**src/rtl/mem_port_arbiter_if.sv**
```systemverilog
// Bundle between the in-core requesters, the arbiter and the cache port.
// slave: the arbiter's view. master: the side that drives requesters and the cache.
interface mem_port_arbiter_if #(
    parameter int NR_REQ          = 2,
    parameter int ADDR_W          = 32,
    parameter int DATA_W          = 32,
    parameter int MAX_OUTSTANDING = 4
);
    localparam int CNT_W = $clog2(MAX_OUTSTANDING) + 1;

    logic [NR_REQ-1:0]             req_valid_i;
    logic [NR_REQ-1:0][ADDR_W-1:0] req_addr_i;
    logic [NR_REQ-1:0]             req_ready_o;
    logic [NR_REQ-1:0]             rsp_valid_o;
    logic [DATA_W-1:0]             rsp_data_o;
    logic [NR_REQ-1:0]             rsp_ready_i;
    logic                          mem_req_valid_o;
    logic [ADDR_W-1:0]             mem_req_addr_o;
    logic                          mem_req_ready_i;
    logic                          mem_rsp_valid_i;
    logic [DATA_W-1:0]             mem_rsp_data_i;
    logic                          mem_rsp_ready_o;
    logic [CNT_W-1:0]              outstanding_o;
    logic                          err_o;

    modport slave (
        input  req_valid_i, req_addr_i, rsp_ready_i,
               mem_req_ready_i, mem_rsp_valid_i, mem_rsp_data_i,
        output req_ready_o, rsp_valid_o, rsp_data_o,
               mem_req_valid_o, mem_req_addr_o, mem_rsp_ready_o,
               outstanding_o, err_o
    );

    modport master (
        output req_valid_i, req_addr_i, rsp_ready_i,
               mem_req_ready_i, mem_rsp_valid_i, mem_rsp_data_i,
        input  req_ready_o, rsp_valid_o, rsp_data_o,
               mem_req_valid_o, mem_req_addr_o, mem_rsp_ready_o,
               outstanding_o, err_o
    );
endinterface

```
**src/rtl/mem_port_arbiter.sv**
```systemverilog
// Round-robin sharing of the single cache request/response channel.
// An in-order owner FIFO remembers who issued each outstanding request so
// responses are routed back without any ID on the cache side.
//
//   state     | meaning
//   ST_FREE   | grant follows the round-robin scan
//   ST_LOCKED | cache stalled a request; grant held on r_lock_idx
module mem_port_arbiter #(
    parameter int NR_REQ          = 2,
    parameter int ADDR_W          = 32,
    parameter int DATA_W          = 32,
    parameter int MAX_OUTSTANDING = 4
) (
    input  logic               clk,
    input  logic               rstn,
    mem_port_arbiter_if.slave  bus
);
    localparam int IDX_W = (NR_REQ > 1) ? $clog2(NR_REQ) : 1;
    localparam int PTR_W = $clog2(MAX_OUTSTANDING);
    localparam int CNT_W = PTR_W + 1;

    typedef enum logic {ST_FREE = 1'b0, ST_LOCKED = 1'b1} lock_state_t;

    lock_state_t      r_state, w_state_nxt;
    logic [IDX_W-1:0] r_lock_idx;
    logic [IDX_W-1:0] r_rr_ptr;
    logic [IDX_W-1:0] r_owner [MAX_OUTSTANDING];
    logic [PTR_W-1:0] r_wr_ptr, r_rd_ptr;
    logic [CNT_W-1:0] r_count;
    logic             r_err;

    logic [IDX_W-1:0] w_rr_pick, w_grant, w_head;
    logic             w_lock, w_any, w_full, w_empty;
    logic             w_mem_req_valid, w_req_hs, w_stall, w_viol;
    logic             w_rsp_hs, w_stray;

    assign w_lock  = (r_state == ST_LOCKED);
    assign w_any   = |bus.req_valid_i;
    assign w_full  = (r_count == CNT_W'(MAX_OUTSTANDING));
    assign w_empty = (r_count == '0);
    assign w_grant = w_lock ? r_lock_idx : w_rr_pick;
    assign w_head  = r_owner[r_rd_ptr];

    // Full blocks issue even if a pop lands in the same cycle; reset gates everything.
    assign w_mem_req_valid = rstn && (w_any || w_lock) && !w_full;
    assign w_req_hs        = w_mem_req_valid && bus.mem_req_ready_i;
    assign w_stall         = w_mem_req_valid && !bus.mem_req_ready_i;
    assign w_viol          = w_lock && !bus.req_valid_i[r_lock_idx];
    assign w_rsp_hs        = rstn && !w_empty && bus.mem_rsp_valid_i && bus.rsp_ready_i[w_head];
    assign w_stray         = rstn && w_empty && bus.mem_rsp_valid_i;

    // Round-robin scan from r_rr_ptr upward; descending loop leaves the closest hit.
    always_comb begin
        w_rr_pick = r_rr_ptr;
        for (int k = NR_REQ - 1; k >= 0; k--) begin
            if (bus.req_valid_i[(int'(r_rr_ptr) + k) % NR_REQ])
                w_rr_pick = IDX_W'((int'(r_rr_ptr) + k) % NR_REQ);
        end
    end

    // Lock state register; the grant index is captured whenever the cache stalls.
    always_ff @(posedge clk) begin
        if (!rstn) begin
            r_state    <= ST_FREE;
            r_lock_idx <= '0;
        end else begin
            r_state <= w_state_nxt;
            if (w_stall)
                r_lock_idx <= w_grant;
        end
    end

    // Lock next state: a stall locks, a handshake or a dropped locked valid releases.
    always_comb begin
        w_state_nxt = r_state;
        case (r_state)
            ST_FREE:   if (w_stall) w_state_nxt = ST_LOCKED;
            ST_LOCKED: if (w_req_hs || w_viol) w_state_nxt = ST_FREE;
            default:   w_state_nxt = ST_FREE;
        endcase
    end

    // Request-side outputs, combinational from requester to cache.
    always_comb begin
        bus.req_ready_o = '0;
        if (w_req_hs)
            bus.req_ready_o[w_grant] = 1'b1;
        bus.mem_req_valid_o = w_mem_req_valid;
        bus.mem_req_addr_o  = bus.req_addr_i[w_grant];
    end

    // Response routing to the FIFO-head owner; stray responses are drained, not routed.
    always_comb begin
        bus.rsp_valid_o = '0;
        if (rstn && !w_empty && bus.mem_rsp_valid_i)
            bus.rsp_valid_o[w_head] = 1'b1;
        bus.mem_rsp_ready_o = rstn && (w_empty ? bus.mem_rsp_valid_i : bus.rsp_ready_i[w_head]);
        bus.rsp_data_o      = bus.mem_rsp_data_i;
        bus.outstanding_o   = rstn ? r_count : '0;
        bus.err_o           = rstn && r_err;
    end

    // Owner FIFO pointers, occupancy, round-robin pointer and sticky error.
    always_ff @(posedge clk) begin
        if (!rstn) begin
            r_wr_ptr <= '0;
            r_rd_ptr <= '0;
            r_count  <= '0;
            r_rr_ptr <= '0;
            r_err    <= 1'b0;
        end else begin
            if (w_req_hs) begin
                r_wr_ptr <= r_wr_ptr + 1'b1;
                r_rr_ptr <= (w_grant == IDX_W'(NR_REQ - 1)) ? '0 : w_grant + 1'b1;
            end
            if (w_rsp_hs)
                r_rd_ptr <= r_rd_ptr + 1'b1;
            case ({w_req_hs, w_rsp_hs})
                2'b10:   r_count <= r_count + 1'b1;
                2'b01:   r_count <= r_count - 1'b1;
                default: r_count <= r_count;
            endcase
            if (w_stray || w_viol)
                r_err <= 1'b1;
        end
    end

    // Owner storage; stale entries are harmless because r_count qualifies them.
    always_ff @(posedge clk) begin
        if (w_req_hs)
            r_owner[r_wr_ptr] <= w_grant;
    end
endmodule

```
**src/flat_wrapper.sv**
```systemverilog
// flat-port wrapper written by rule: the top's interface ports become plain ports
module mem_port_arbiter_flat 
#(
    parameter int NR_REQ          = 2,
    parameter int ADDR_W          = 32,
    parameter int DATA_W          = 32,
    parameter int MAX_OUTSTANDING = 4
)
  (clk, rstn, bus_req_valid_i, bus_req_addr_i, bus_rsp_ready_i, bus_mem_req_ready_i, bus_mem_rsp_valid_i, bus_mem_rsp_data_i, bus_req_ready_o, bus_rsp_valid_o, bus_rsp_data_o, bus_mem_req_valid_o, bus_mem_req_addr_o, bus_mem_rsp_ready_o, bus_outstanding_o, bus_err_o);
  mem_port_arbiter_if #(.NR_REQ(NR_REQ), .ADDR_W(ADDR_W), .DATA_W(DATA_W), .MAX_OUTSTANDING(MAX_OUTSTANDING)) bus_i ();
  input  logic clk;
  input  logic rstn;
  input wire logic [$bits(bus_i.req_valid_i)-1:0] bus_req_valid_i;
  input wire logic [$bits(bus_i.req_addr_i)-1:0] bus_req_addr_i;
  input wire logic [$bits(bus_i.rsp_ready_i)-1:0] bus_rsp_ready_i;
  input wire logic [$bits(bus_i.mem_req_ready_i)-1:0] bus_mem_req_ready_i;
  input wire logic [$bits(bus_i.mem_rsp_valid_i)-1:0] bus_mem_rsp_valid_i;
  input wire logic [$bits(bus_i.mem_rsp_data_i)-1:0] bus_mem_rsp_data_i;
  output wire logic [$bits(bus_i.req_ready_o)-1:0] bus_req_ready_o;
  output wire logic [$bits(bus_i.rsp_valid_o)-1:0] bus_rsp_valid_o;
  output wire logic [$bits(bus_i.rsp_data_o)-1:0] bus_rsp_data_o;
  output wire logic [$bits(bus_i.mem_req_valid_o)-1:0] bus_mem_req_valid_o;
  output wire logic [$bits(bus_i.mem_req_addr_o)-1:0] bus_mem_req_addr_o;
  output wire logic [$bits(bus_i.mem_rsp_ready_o)-1:0] bus_mem_rsp_ready_o;
  output wire logic [$bits(bus_i.outstanding_o)-1:0] bus_outstanding_o;
  output wire logic [$bits(bus_i.err_o)-1:0] bus_err_o;
  assign bus_i.req_valid_i = bus_req_valid_i;
  assign bus_i.req_addr_i = bus_req_addr_i;
  assign bus_i.rsp_ready_i = bus_rsp_ready_i;
  assign bus_i.mem_req_ready_i = bus_mem_req_ready_i;
  assign bus_i.mem_rsp_valid_i = bus_mem_rsp_valid_i;
  assign bus_i.mem_rsp_data_i = bus_mem_rsp_data_i;
  assign bus_req_ready_o = bus_i.req_ready_o;
  assign bus_rsp_valid_o = bus_i.rsp_valid_o;
  assign bus_rsp_data_o = bus_i.rsp_data_o;
  assign bus_mem_req_valid_o = bus_i.mem_req_valid_o;
  assign bus_mem_req_addr_o = bus_i.mem_req_addr_o;
  assign bus_mem_rsp_ready_o = bus_i.mem_rsp_ready_o;
  assign bus_outstanding_o = bus_i.outstanding_o;
  assign bus_err_o = bus_i.err_o;
  mem_port_arbiter #(.NR_REQ(NR_REQ), .ADDR_W(ADDR_W), .DATA_W(DATA_W), .MAX_OUTSTANDING(MAX_OUTSTANDING)) u_core (.clk(clk), .rstn(rstn), .bus(bus_i));
endmodule
```
**config.mk**
```make
export PLATFORM = asap7
export DESIGN_NAME = mem_port_arbiter_flat
export DESIGN_NICKNAME = d
export VERILOG_FILES = /design/src/rtl/mem_port_arbiter_if.sv /design/src/rtl/mem_port_arbiter.sv /design/src/flat_wrapper.sv
export SDC_FILE = /design/constraint.sdc
export NUM_CORES = 1
export LEC_CHECK = 0
export BUFFER_PORTS_ARGS = -buffer_cell BUFx2_ASAP7_75t_R
export CORE_UTILIZATION = 39
export CORNER = BC
export DETAILED_ROUTE_END_ITERATION = 12
export PLACE_DENSITY = 0.84
export SYNTH_ARGS = -nofsm -noshare
export SYNTH_HDL_FRONTEND = slang
export SYNTH_SLANG_ARGS = --single-unit
```
**constraint.sdc**
```tcl
# times in ps, capacitances in fF
create_clock -name clk -period 212 [get_ports clk]
set_input_delay 10.6 -clock clk [delete_from_list [all_inputs] [get_ports clk]]
set_output_delay 10.6 -clock clk [all_outputs]
set_load 10 [all_outputs]
```
==> results of run 1 <==
metal layers:
layer / global-route usage, % / vias up / part of all wire, %
M3: 13.6 / 171 / 40
M2: 16.6 / 1058 / 38
M1: - / 870 / -
M5: 5.28 / 14 / 11
M7: 0 / - / 0
M6: 0.342 / 0 / 0.33
M4: 2.49 / 114 / 11
report_power, final:
group	total (mW)	internal [mW]	switching, mW	leakage, nW
Sequential	0.166	0.152	0.0139	2.80
Clock	0.0942	0.0510	0.0431	0.359
Combinational	0.465	0.192	0.272	18.3
cell families (layout without fill, tap and decap cells):
family / Yosys count / in the layout / synth area share [%]
adders and majority gates: 1 / 1 / 0.568
buffers and inverters: 61 / 152 / 17.5
xor gates and xnor gates: 4 / 4 / 2.90
and+or+nand+nor: 74 / 74 / 29.5
AOI/OAI and AO/OA: 62 / 62 / 28.0
DFF: 17 / 17 / 21.5
layout make-up:
class                           instances  area, um^2  area share [%]
Clock buffer                            4       0.452            1.40
Inverter                               19       0.875            2.71
Multi-Input combinational cell        141        14.3            44.2
Sequential cell                        17        4.97            15.4
Tap cell                               56        1.63            5.06
Timing Repair Buffer                  129        10.1            31.2
tightest hold or removal path: stages:
cell,delay [ps]
BUFx2,14
INVx1,7
OAI22x1,6
OA21x2,16
cell usage in the layout (no fill, tap or decap), types with 2 or more instances in the layout:
| master | n |
|---|---|
| NOR2x1 | 6 |
| OAI21x1 | 5 |
| BUFx6f | 2 |
| INVx1 | 17 |
| AND3x1 | 6 |
| DFFHQNx1 | 16 |
| AOI221x1 | 2 |
| XNOR2x2 | 2 |
| OA21x2 | 2 |
| BUFx2 | 96 |
| AOI21x1 | 3 |
| NAND2x1 | 9 |
| OA211x2 | 6 |
| XNOR2x1 | 2 |
| OR3x4 | 3 |
| AND2x2 | 41 |
| BUFx3 | 33 |
| AND2x4 | 4 |
| AO21x1 | 37 |
per-stage QoR:
stage          instance area [um^2]  cells  power (mW)
2_1_floorplan                  23.2    219       0.570
5_1_grt                        32.3    366       0.742
4_1_cts                        31.9    365       0.714
3_3_place_gp                   30.7    354       0.604
3_5_place_dp                   30.7    354       0.607
6_report                       32.3    366       0.725
path summary, 6_finish.rpt:
kind	to	slack, ps	depth (start not counted)
worst min register to register	u_core.r_rr_ptr	41	1
worst min-delay path	u_core.r_err	6	4
worst max-delay path	bus_mem_rsp_ready_o	-8	7
worst max register to register	u_core.r_count[1]	11	6
cell usage after synthesis (all sizes together):
library cell | instances | share of area (%)
MAJ | 1 | 0.57
OA211 | 6 | 3.0
BUF | 42 | 14
AND3 | 6 | 2.3
AOI221 | 2 | 1.8
NOR2 | 7 | 2.6
OA21 | 2 | 0.88
OAI22 | 1 | 0.63
OR3 | 4 | 2.1
AND2 | 45 | 18
AOI21 | 3 | 1.5
OAI21 | 5 | 2.5
AO21 | 38 | 14
INV | 19 | 3.8
AO221 | 2 | 1.3
AND4 | 1 | 0.44
DFFHQN | 17 | 21
AO32 | 1 | 0.50
AOI211 | 1 | 0.76
AOI22 | 1 | 0.63
NAND2 | 10 | 4.0
XNOR2 | 4 | 2.9
OR5 | 1 | 0.50
timing repair:
action / 4_1_cts / 5_1_grt
gates resized for setup: 5 / 21
endpoints found under the setup margin: 30 / 27
endpoints found under the hold margin: 3 / 0
hold buffers: 1 / 0
pin swaps: 1 / 0
setup buffers: 6 / 1
==> impl_results.md, run 1 <==
* Starting DRC count in detailed routing at 32
* Largest net degree at the start of global routing at 27
* Die boundary height at 9.70 um
* Slowest stage delay, CP at 50 ps
* CTS tree: built
* Max transition margin at 82.1%
* H-tree lvl count at 1
* Clock sinks at 17
* WL/cell at 1.66 um
* Clock slew at reported path FFs at 25 ps
* Final period util at 104%
* Crit path DAT at 210 ps
* RSZ-0062 raised after global routing: yes
* GRT Total Usage at 7.73%
* Worst path required time at 201 ps
* Core ar. at 58.0 um^2
* Distinct cell type count after synthesis at 33
* Vias per cell at 6.08
* Clk root buf: BUFx2
* Pleak at 21.5 nW
* Setup crit end kind: primary output
* Vias in the first global route at 2098
* Worst slew pin tran at 57.1 ps
* Worst Hold Class: input pin to flop
* Cell mode on critical path: OA211x2
* Via count at 2227
* Worst-Skew Late Latency at 35 ps
* Buf/Inv on CP at 1
* Mapped Nets at 323
* Failing checks: negative setup slack
* Crit Path Category: flop to primary output
* CP max stage cell: DFFHQNx1
* CP Launch Type: flop
* Crit path max-delay family: compound AO/OA/AOI/OAI gates
* CTS Buffer Depth at 2
* DR WL M3 at 245 um
* #FFs+latches synth at 17
* Final WL at 607 um
* Hpwl dp at 506 um
* GRT overflow at 0
* PortBufs at 113
* Hold Fails Final Rpt at 0
* Peak supply drop at 3430 uV
* Tmin final at 220 ps
* Mean Syn Cell Area at 0.106 um^2
* Hold Startpoint: bus_mem_rsp_valid_i
* Slew Viols, Final at 0
* Pre-CTS setup slack at 13.1 ps
* Worst setup margin at -8.39 ps
* Filler cells at 307
* Cell Rows at 28
* Pre-antenna DRT Iters at 2
* WL M4 at 64 um
* Synth Warn # at 1
* Fraction of layout cells with a size suffix above 1 at 64.2%
* Mapped cell area at 23.1 um^2
* CP Cell Sequence: NAND2x1, OA211x2, NOR2x2, NOR2x1, AO221x2, OA211x2, BUFx6f
* Setup violations, final at 1
* # DRC at 0
* Initial Utilization at 39.9%
* Routability Congestion at 0.504
* Io pins at 178
* Crit path max fanout at 4
* Die Area at 94.0 um^2
* Cts bufs inserted at 3
* Fmax at 4540 MHz
* PwrDens at 22400 nW/um^2
* Routed Antenna Nets at 0
* Chip Width at 9.70 um
* WHS at 6.24 ps
* Setup_tns at -8.39 ps
* First-pass GRT wire length at 971 um
* Final Util at 55.7%
* Setup Skew at 3.34 ps
* Max-cap violations at 0
* M2 wire length at 228 um
* Status: finished, violations left
* Post-synthesis sequential area ratio at 21.5%
* Post-synthesis cell count at 219
* Area Overhead vs Synth at 39.7%
* Diode count at 0
* Fin nets at 415
(Power assumes the default switching activity.)
==> run 2: changes to the inputs <==
--- a/config.mk
+++ b/config.mk
@@ -6,10 +6,12 @@
 export NUM_CORES = 1
 export LEC_CHECK = 0
 export BUFFER_PORTS_ARGS = -buffer_cell BUFx2_ASAP7_75t_R
-export CORE_UTILIZATION = 39
+export CELL_PAD_IN_SITES_DETAIL_PLACEMENT = 0
+export CELL_PAD_IN_SITES_GLOBAL_PLACEMENT = 1
+export CORE_UTILIZATION = 25
 export CORNER = BC
 export DETAILED_ROUTE_END_ITERATION = 12
-export PLACE_DENSITY = 0.84
+export PLACE_DENSITY = 0.82
 export SYNTH_ARGS = -nofsm -noshare
 export SYNTH_HDL_FRONTEND = slang
 export SYNTH_SLANG_ARGS = --single-unit
==> run 2 against run 1 <==
  * The run still ends with negative setup slack unresolved
  * Worst setup slack got worse by 0.55 ps
  * Clock power shrank 4.1%
  * Sequential share of layout area fell by 0.17 points
  * Register-to-register slack hardly changed
  * Highest routed layer unchanged
  * Largest cell class unchanged
  * Power is 0.46% lower
  * Wire length is 6.9% higher
  * Via count shrank 3.2%
  * Cell area is 1.1% higher
  * First-iteration DRC count fell by 22%
  * Combinational power is essentially flat
  * Count of clock-buffer cells in the layout unchanged
==> impl_results.md, run 2 (synthesis gave the netlist of run 1 again) <==
* Status: finished, violations left
* Failing checks: negative setup slack
* Commonest non-fill, non-tap cell in the layout: BUFx2
* Switching Power at 0.326 mW
* Hold Fails Final Rpt at 0
* Clock slew at reported path FFs at 23 ps
* PwrDens at 22100 nW/um^2
* Via count at 2155
* CTS tree: built
* Vias in the first global route at 2043
* Crit Path Category: flop to primary output
* Clock sinks at 17
* Crit path max fanout at 4
* Final WL at 649 um
* Reg2Reg Depth at 6
* H-tree lvl count at 1
* Fmax at 4530 MHz
* Setup Skew at 2.50 ps
* Power share of the clock group at 12.5%
* Sw frac at 45.2%
* WL/cell at 1.72 um
* Chip Width at 11.6 um
* Worst Hold Class: input pin to flop
* Largest net degree at the start of global routing at 30
* Crit path DAT at 210 ps
* CP Launch Type: flop
* Clk root buf: BUFx2
* Initial Utilization at 25.6%
* Area Overhead vs Synth at 41.2%
* Fraction of layout cells with a size suffix above 1 at 64.0%
* Hpwl dp at 535 um
* Max transition margin at 82.7%
* Worst-Skew Late Latency at 33 ps
* GRT overflow at 0
* Seq pwr share at 23.3%
* # DRC at 0
* GRT Total Usage at 5.51%
* Worst slew pin tran at 55.4 ps
* Max-cap violations at 0
* Fin nets at 413
* Routed Antenna Nets at 0
* Multi-input logic area at 14.3 um^2
* Core ar. at 90.3 um^2
* Worst setup margin at -8.95 ps
* Cts bufs inserted at 3
* Comb pwr share at 64.2%
* Hold depth at 3
* Int Pwr at 0.395 mW
* RSZ-0062 raised after global routing: yes
* Register Area at 4.97 um^2
* Vias per cell at 5.70
* Starting DRC count in detailed routing at 25
* Peak supply drop at 4160 uV
* Slew Viols, Final at 0
* Tmin final at 221 ps
* Setup violations, final at 1
* Diode count at 0
* Pleak at 21.4 nW
* CTS Buffer Depth at 2
* Die Area at 135 um^2
* First-pass GRT wire length at 980 um
* Final period util at 104%
* Final Util at 36.1%
* Pre-antenna DRT Iters at 3
* Total design power at 0.721 mW
* Cell Rows at 35
* Commonest cells after routing, fill and taps aside: BUFx2, AND2x2, BUFx3, AO21x1, INVx1
* Worst path required time at 201 ps
* Die boundary height at 11.6 um
* PortBufs at 113
* Setup crit end kind: primary output
* Io pins at 178
* Routability Congestion at 0.490
* Filler cells at 459
## run 2: cell types whose count changed in the layout (fill, tap and decap cells not counted)
cell | previous run | this run
BUFx2 | 96 | 88
BUFx3 | 33 | 39
## run 2: path summary, 6_finish.rpt
kind | slack, ps | endpoint | startpoint
min | 7 | u_core.r_wr_ptr[1] | rstn
max | -9 | bus_mem_rsp_ready_o | flop
min reg2reg | 41 | u_core.r_rr_ptr | u_core.r_rr_ptr
max reg2reg | 11 | u_core.r_count[1] | flop
## run 2: layout make-up
class                   instances  area share, %
inverters                      19           2.68
repair buffers                127           30.7
multi-input cells             141           43.7
well taps                      70           6.26
clock buffers                   4           1.39
flip-flops and latches         17           15.2
## run 2: worst max-delay path, cell delays in order (launching register included)
cell and delay, ps:
DFFHQNx1 49, NAND2x1 7, OA211x2 30, NOR2x2 12, NOR2x1 8, AO221x2 25
OA211x2 27, BUFx6f 17
## run 2: routing by layer
layer | track usage, % | wire length [um] | up-vias
M5 | 2.45 | 43 | 6
M7 | 0 | 0 | -
M1 | - | - | 866
M6 | 0.188 | 1 | 0
M2 | 13.0 | 264 | 1047
M3 | 9.28 | 245 | 150
M4 | 2.34 | 93 | 86
## run 2: repair_timing
action	4_1_cts	5_1_grt
hold endpoints to repair	2	0
gates resized for setup	5	30
hold buffers	1	0
setup buffers	4	0
gates cloned	0	1
setup endpoints to repair	33	25
## run 2: stage by stage
step,instances,hold WS [ps],setup WS (ps),area (um^2),TNS (ps)
floorplan,219,24.2,-29.4,23.2,-207
global placement,368,21.4,13.7,31.1,0
detailed placement,368,21.4,12.3,31.1,0
CTS,377,7.61,-8.09,32.1,-8.09
global route,378,8.42,-15.4,32.6,-15.4
finish,378,7.37,-8.95,32.6,-8.95
## run 2: power by group through the flow
stage,sequential [mW],clock (mW),combinational [mW]
2_1_floorplan,0.171,0,0.399
3_3_place_gp,0.174,0,0.434
3_5_place_dp,0.174,0,0.435
4_1_cts,0.168,0.0909,0.450
5_1_grt,0.169,0.0943,0.478
6_report,0.168,0.0903,0.463
==> run 3: changes to the inputs <==
--- a/config.mk
+++ b/config.mk
@@ -8,10 +8,12 @@
 export BUFFER_PORTS_ARGS = -buffer_cell BUFx2_ASAP7_75t_R
 export CELL_PAD_IN_SITES_DETAIL_PLACEMENT = 0
 export CELL_PAD_IN_SITES_GLOBAL_PLACEMENT = 1
+export CORE_ASPECT_RATIO = 1.4
 export CORE_UTILIZATION = 25
 export CORNER = BC
 export DETAILED_ROUTE_END_ITERATION = 12
 export PLACE_DENSITY = 0.82
+export REMOVE_ABC_BUFFERS = 1
 export SYNTH_ARGS = -nofsm -noshare
 export SYNTH_HDL_FRONTEND = slang
 export SYNTH_SLANG_ARGS = --single-unit
==> run 3 against run 2 <==
  * The flow still finishes with violations (negative setup slack)
  * Cell area up 10%
  * Largest cell class unchanged
  * Wire length up 21%
  * First-iteration DRC count up 100%
  * Clock skew down 0.52 ps
  * Critical path depth unchanged
  * Count of clock-buffer cells in the layout unchanged
==> impl_results.md, run 3 (synthesis gave the netlist of run 1 again) <==
* Status: finished, violations left
* Failing checks: negative setup slack
* Worst path required time at 201 ps
* Max transition margin at 81.7%
* Pleak at 24.9 nW
* Fraction of layout cells with a size suffix above 1 at 64.5%
* Crit Path Category: flop to primary output
* Fin nets at 415
* Hpwl dp at 622 um
* Sw frac at 43.8%
* Setup crit end kind: primary output
* Crit path DAT at 216 ps
* Total design power at 0.773 mW
* # DRC at 0
* Worst slew pin tran at 58.5 ps
* H-tree lvl count at 1
* CTS Buffer Depth at 2
* Clk root buf: BUFx4
* CTS tree: built
* Worst-Skew Late Latency at 38 ps
* Peak supply drop at 3780 uV
* Chip Width at 10.1 um
* Cell Rows at 41
* Worst Hold Class: input pin to flop
* Tmin final at 227 ps
* Clock slew at reported path FFs at 15 ps
* Power share of the clock group at 10.2%
* Largest net degree at the start of global routing at 17
* GRT overflow at 0
* Diode count at 0
* Routed Antenna Nets at 0
* Die Area at 135 um^2
* Pre-antenna DRT Iters at 3
* Via count at 2201
* Final WL at 787 um
* Die boundary height at 13.4 um
* GRT Total Usage at 6.29%
* Slew Viols, Final at 0
* Int Pwr at 0.434 mW
* Initial Utilization at 25.9%
* Cts bufs inserted at 3
* Pre-CTS setup slack at 9.66 ps
* RSZ-0062 raised after global routing: yes
* Vias in the first global route at 2196
* WHS at 3.54 ps
* Commonest cells after routing, fill and taps aside: BUFx2, BUFx6f, AO21x1, AND2x2, INVx1
* Crit path max fanout at 6
* PortBufs at 113
* Fmax at 4410 MHz
* Seq pwr share at 21.9%
* Vias per cell at 5.61
* CP Launch Type: flop
* Comb pwr share at 67.9%
* Area Overhead vs Synth at 55.3%
* PwrDens at 21500 nW/um^2
* Filler cells at 439
* Core ar. at 89.1 um^2
* Clock sinks at 17
* WL/cell at 2.01 um
* Routability Congestion at 0.525
* Final period util at 107%
* Max-cap violations at 0
* Worst setup margin at -14.7 ps
* Setup Skew at 1.98 ps
* Io pins at 178
* Hold Fails Final Rpt at 0
* First-pass GRT wire length at 1070 um
* Commonest non-fill, non-tap cell in the layout: BUFx2
* Setup violations, final at 2
* Starting DRC count in detailed routing at 51
* Switching Power at 0.338 mW
==> run 3: cell count changes in the layout (fill, tap and decap cells not counted), sizes merged <==
cell | before | now
BUF | 131 | 133
==> run 3: what timing repair did <==
action	CTS	global route
cloned	2	2
resized for setup	12	112
pin swaps	0	1
setup buffers	4	2
hold buffers	1	0
endpoints found under the setup margin	35	33
hold endpoints to repair	5	0
==> run 3: power by group through the flow <==
stage                     logic [mW]  clock network [mW]  registers (mW)
after floorplan                0.332                   0           0.172
after global placement         0.429                   0           0.174
after detailed placement       0.432                   0           0.174
after CTS                      0.450              0.0796           0.169
after global routing           0.540              0.0840           0.170
final                          0.525              0.0786           0.169
==> run 3: worst max-delay path, cell delays in order (launching register included) <==
cell	delay (ps)
DFFHQNx1	47
NAND2x1	8
OA211x2	30
NOR2x2	14
NOR2x1	8
AO221x2	25
OA211x2	27
BUFx6f	17
==> run 3: path summary, 6_finish.rpt <==
kind                             from                   to  slack (ps)  cells after the start
setup / recovery                 flop  bus_mem_rsp_ready_o         -15                      7
hold / removal    bus_mem_rsp_valid_i         u_core.r_err           4                      4
setup reg to reg                 flop    u_core.r_count[1]          11                      6
hold reg to reg       u_core.r_rr_ptr      u_core.r_rr_ptr          41                      1
==> run 3: final cells by class <==
cell class              instances  area (um^2)  share of cell area [%]
flip-flops and latches         17         4.97                    13.9
well taps                      82         2.39                    6.66
clock buffers                   4        0.379                    1.06
inverters                      19        0.875                    2.44
multi-input cells             141         14.9                    41.4
repair buffers                129         12.4                    34.5
==> run 3: per-layer routing <==
metal | track usage, % | vias up | wire [um]
M7 | 0 | - | 0
M4 | 3.65 | 77 | 115
M1 | - | 871 | -
M2 | 12.4 | 1070 | 258
M3 | 10.8 | 147 | 321
M5 | 2.46 | 34 | 53
M6 | 3.30 | 2 | 37
==> run 3: per-stage QoR <==
stage | instances | instance area [um^2] | util, % | TNS, ps
floorplan | 177 | 19.9 | - | -269
global placement | 377 | 31.1 | 34.9 | 0
detailed placement | 377 | 31.1 | 34.9 | 0
CTS | 388 | 32.4 | 36.4 | -15.5
global route | 392 | 35.9 | 40.3 | -178
finish | 392 | 35.9 | 40.3 | -14.9
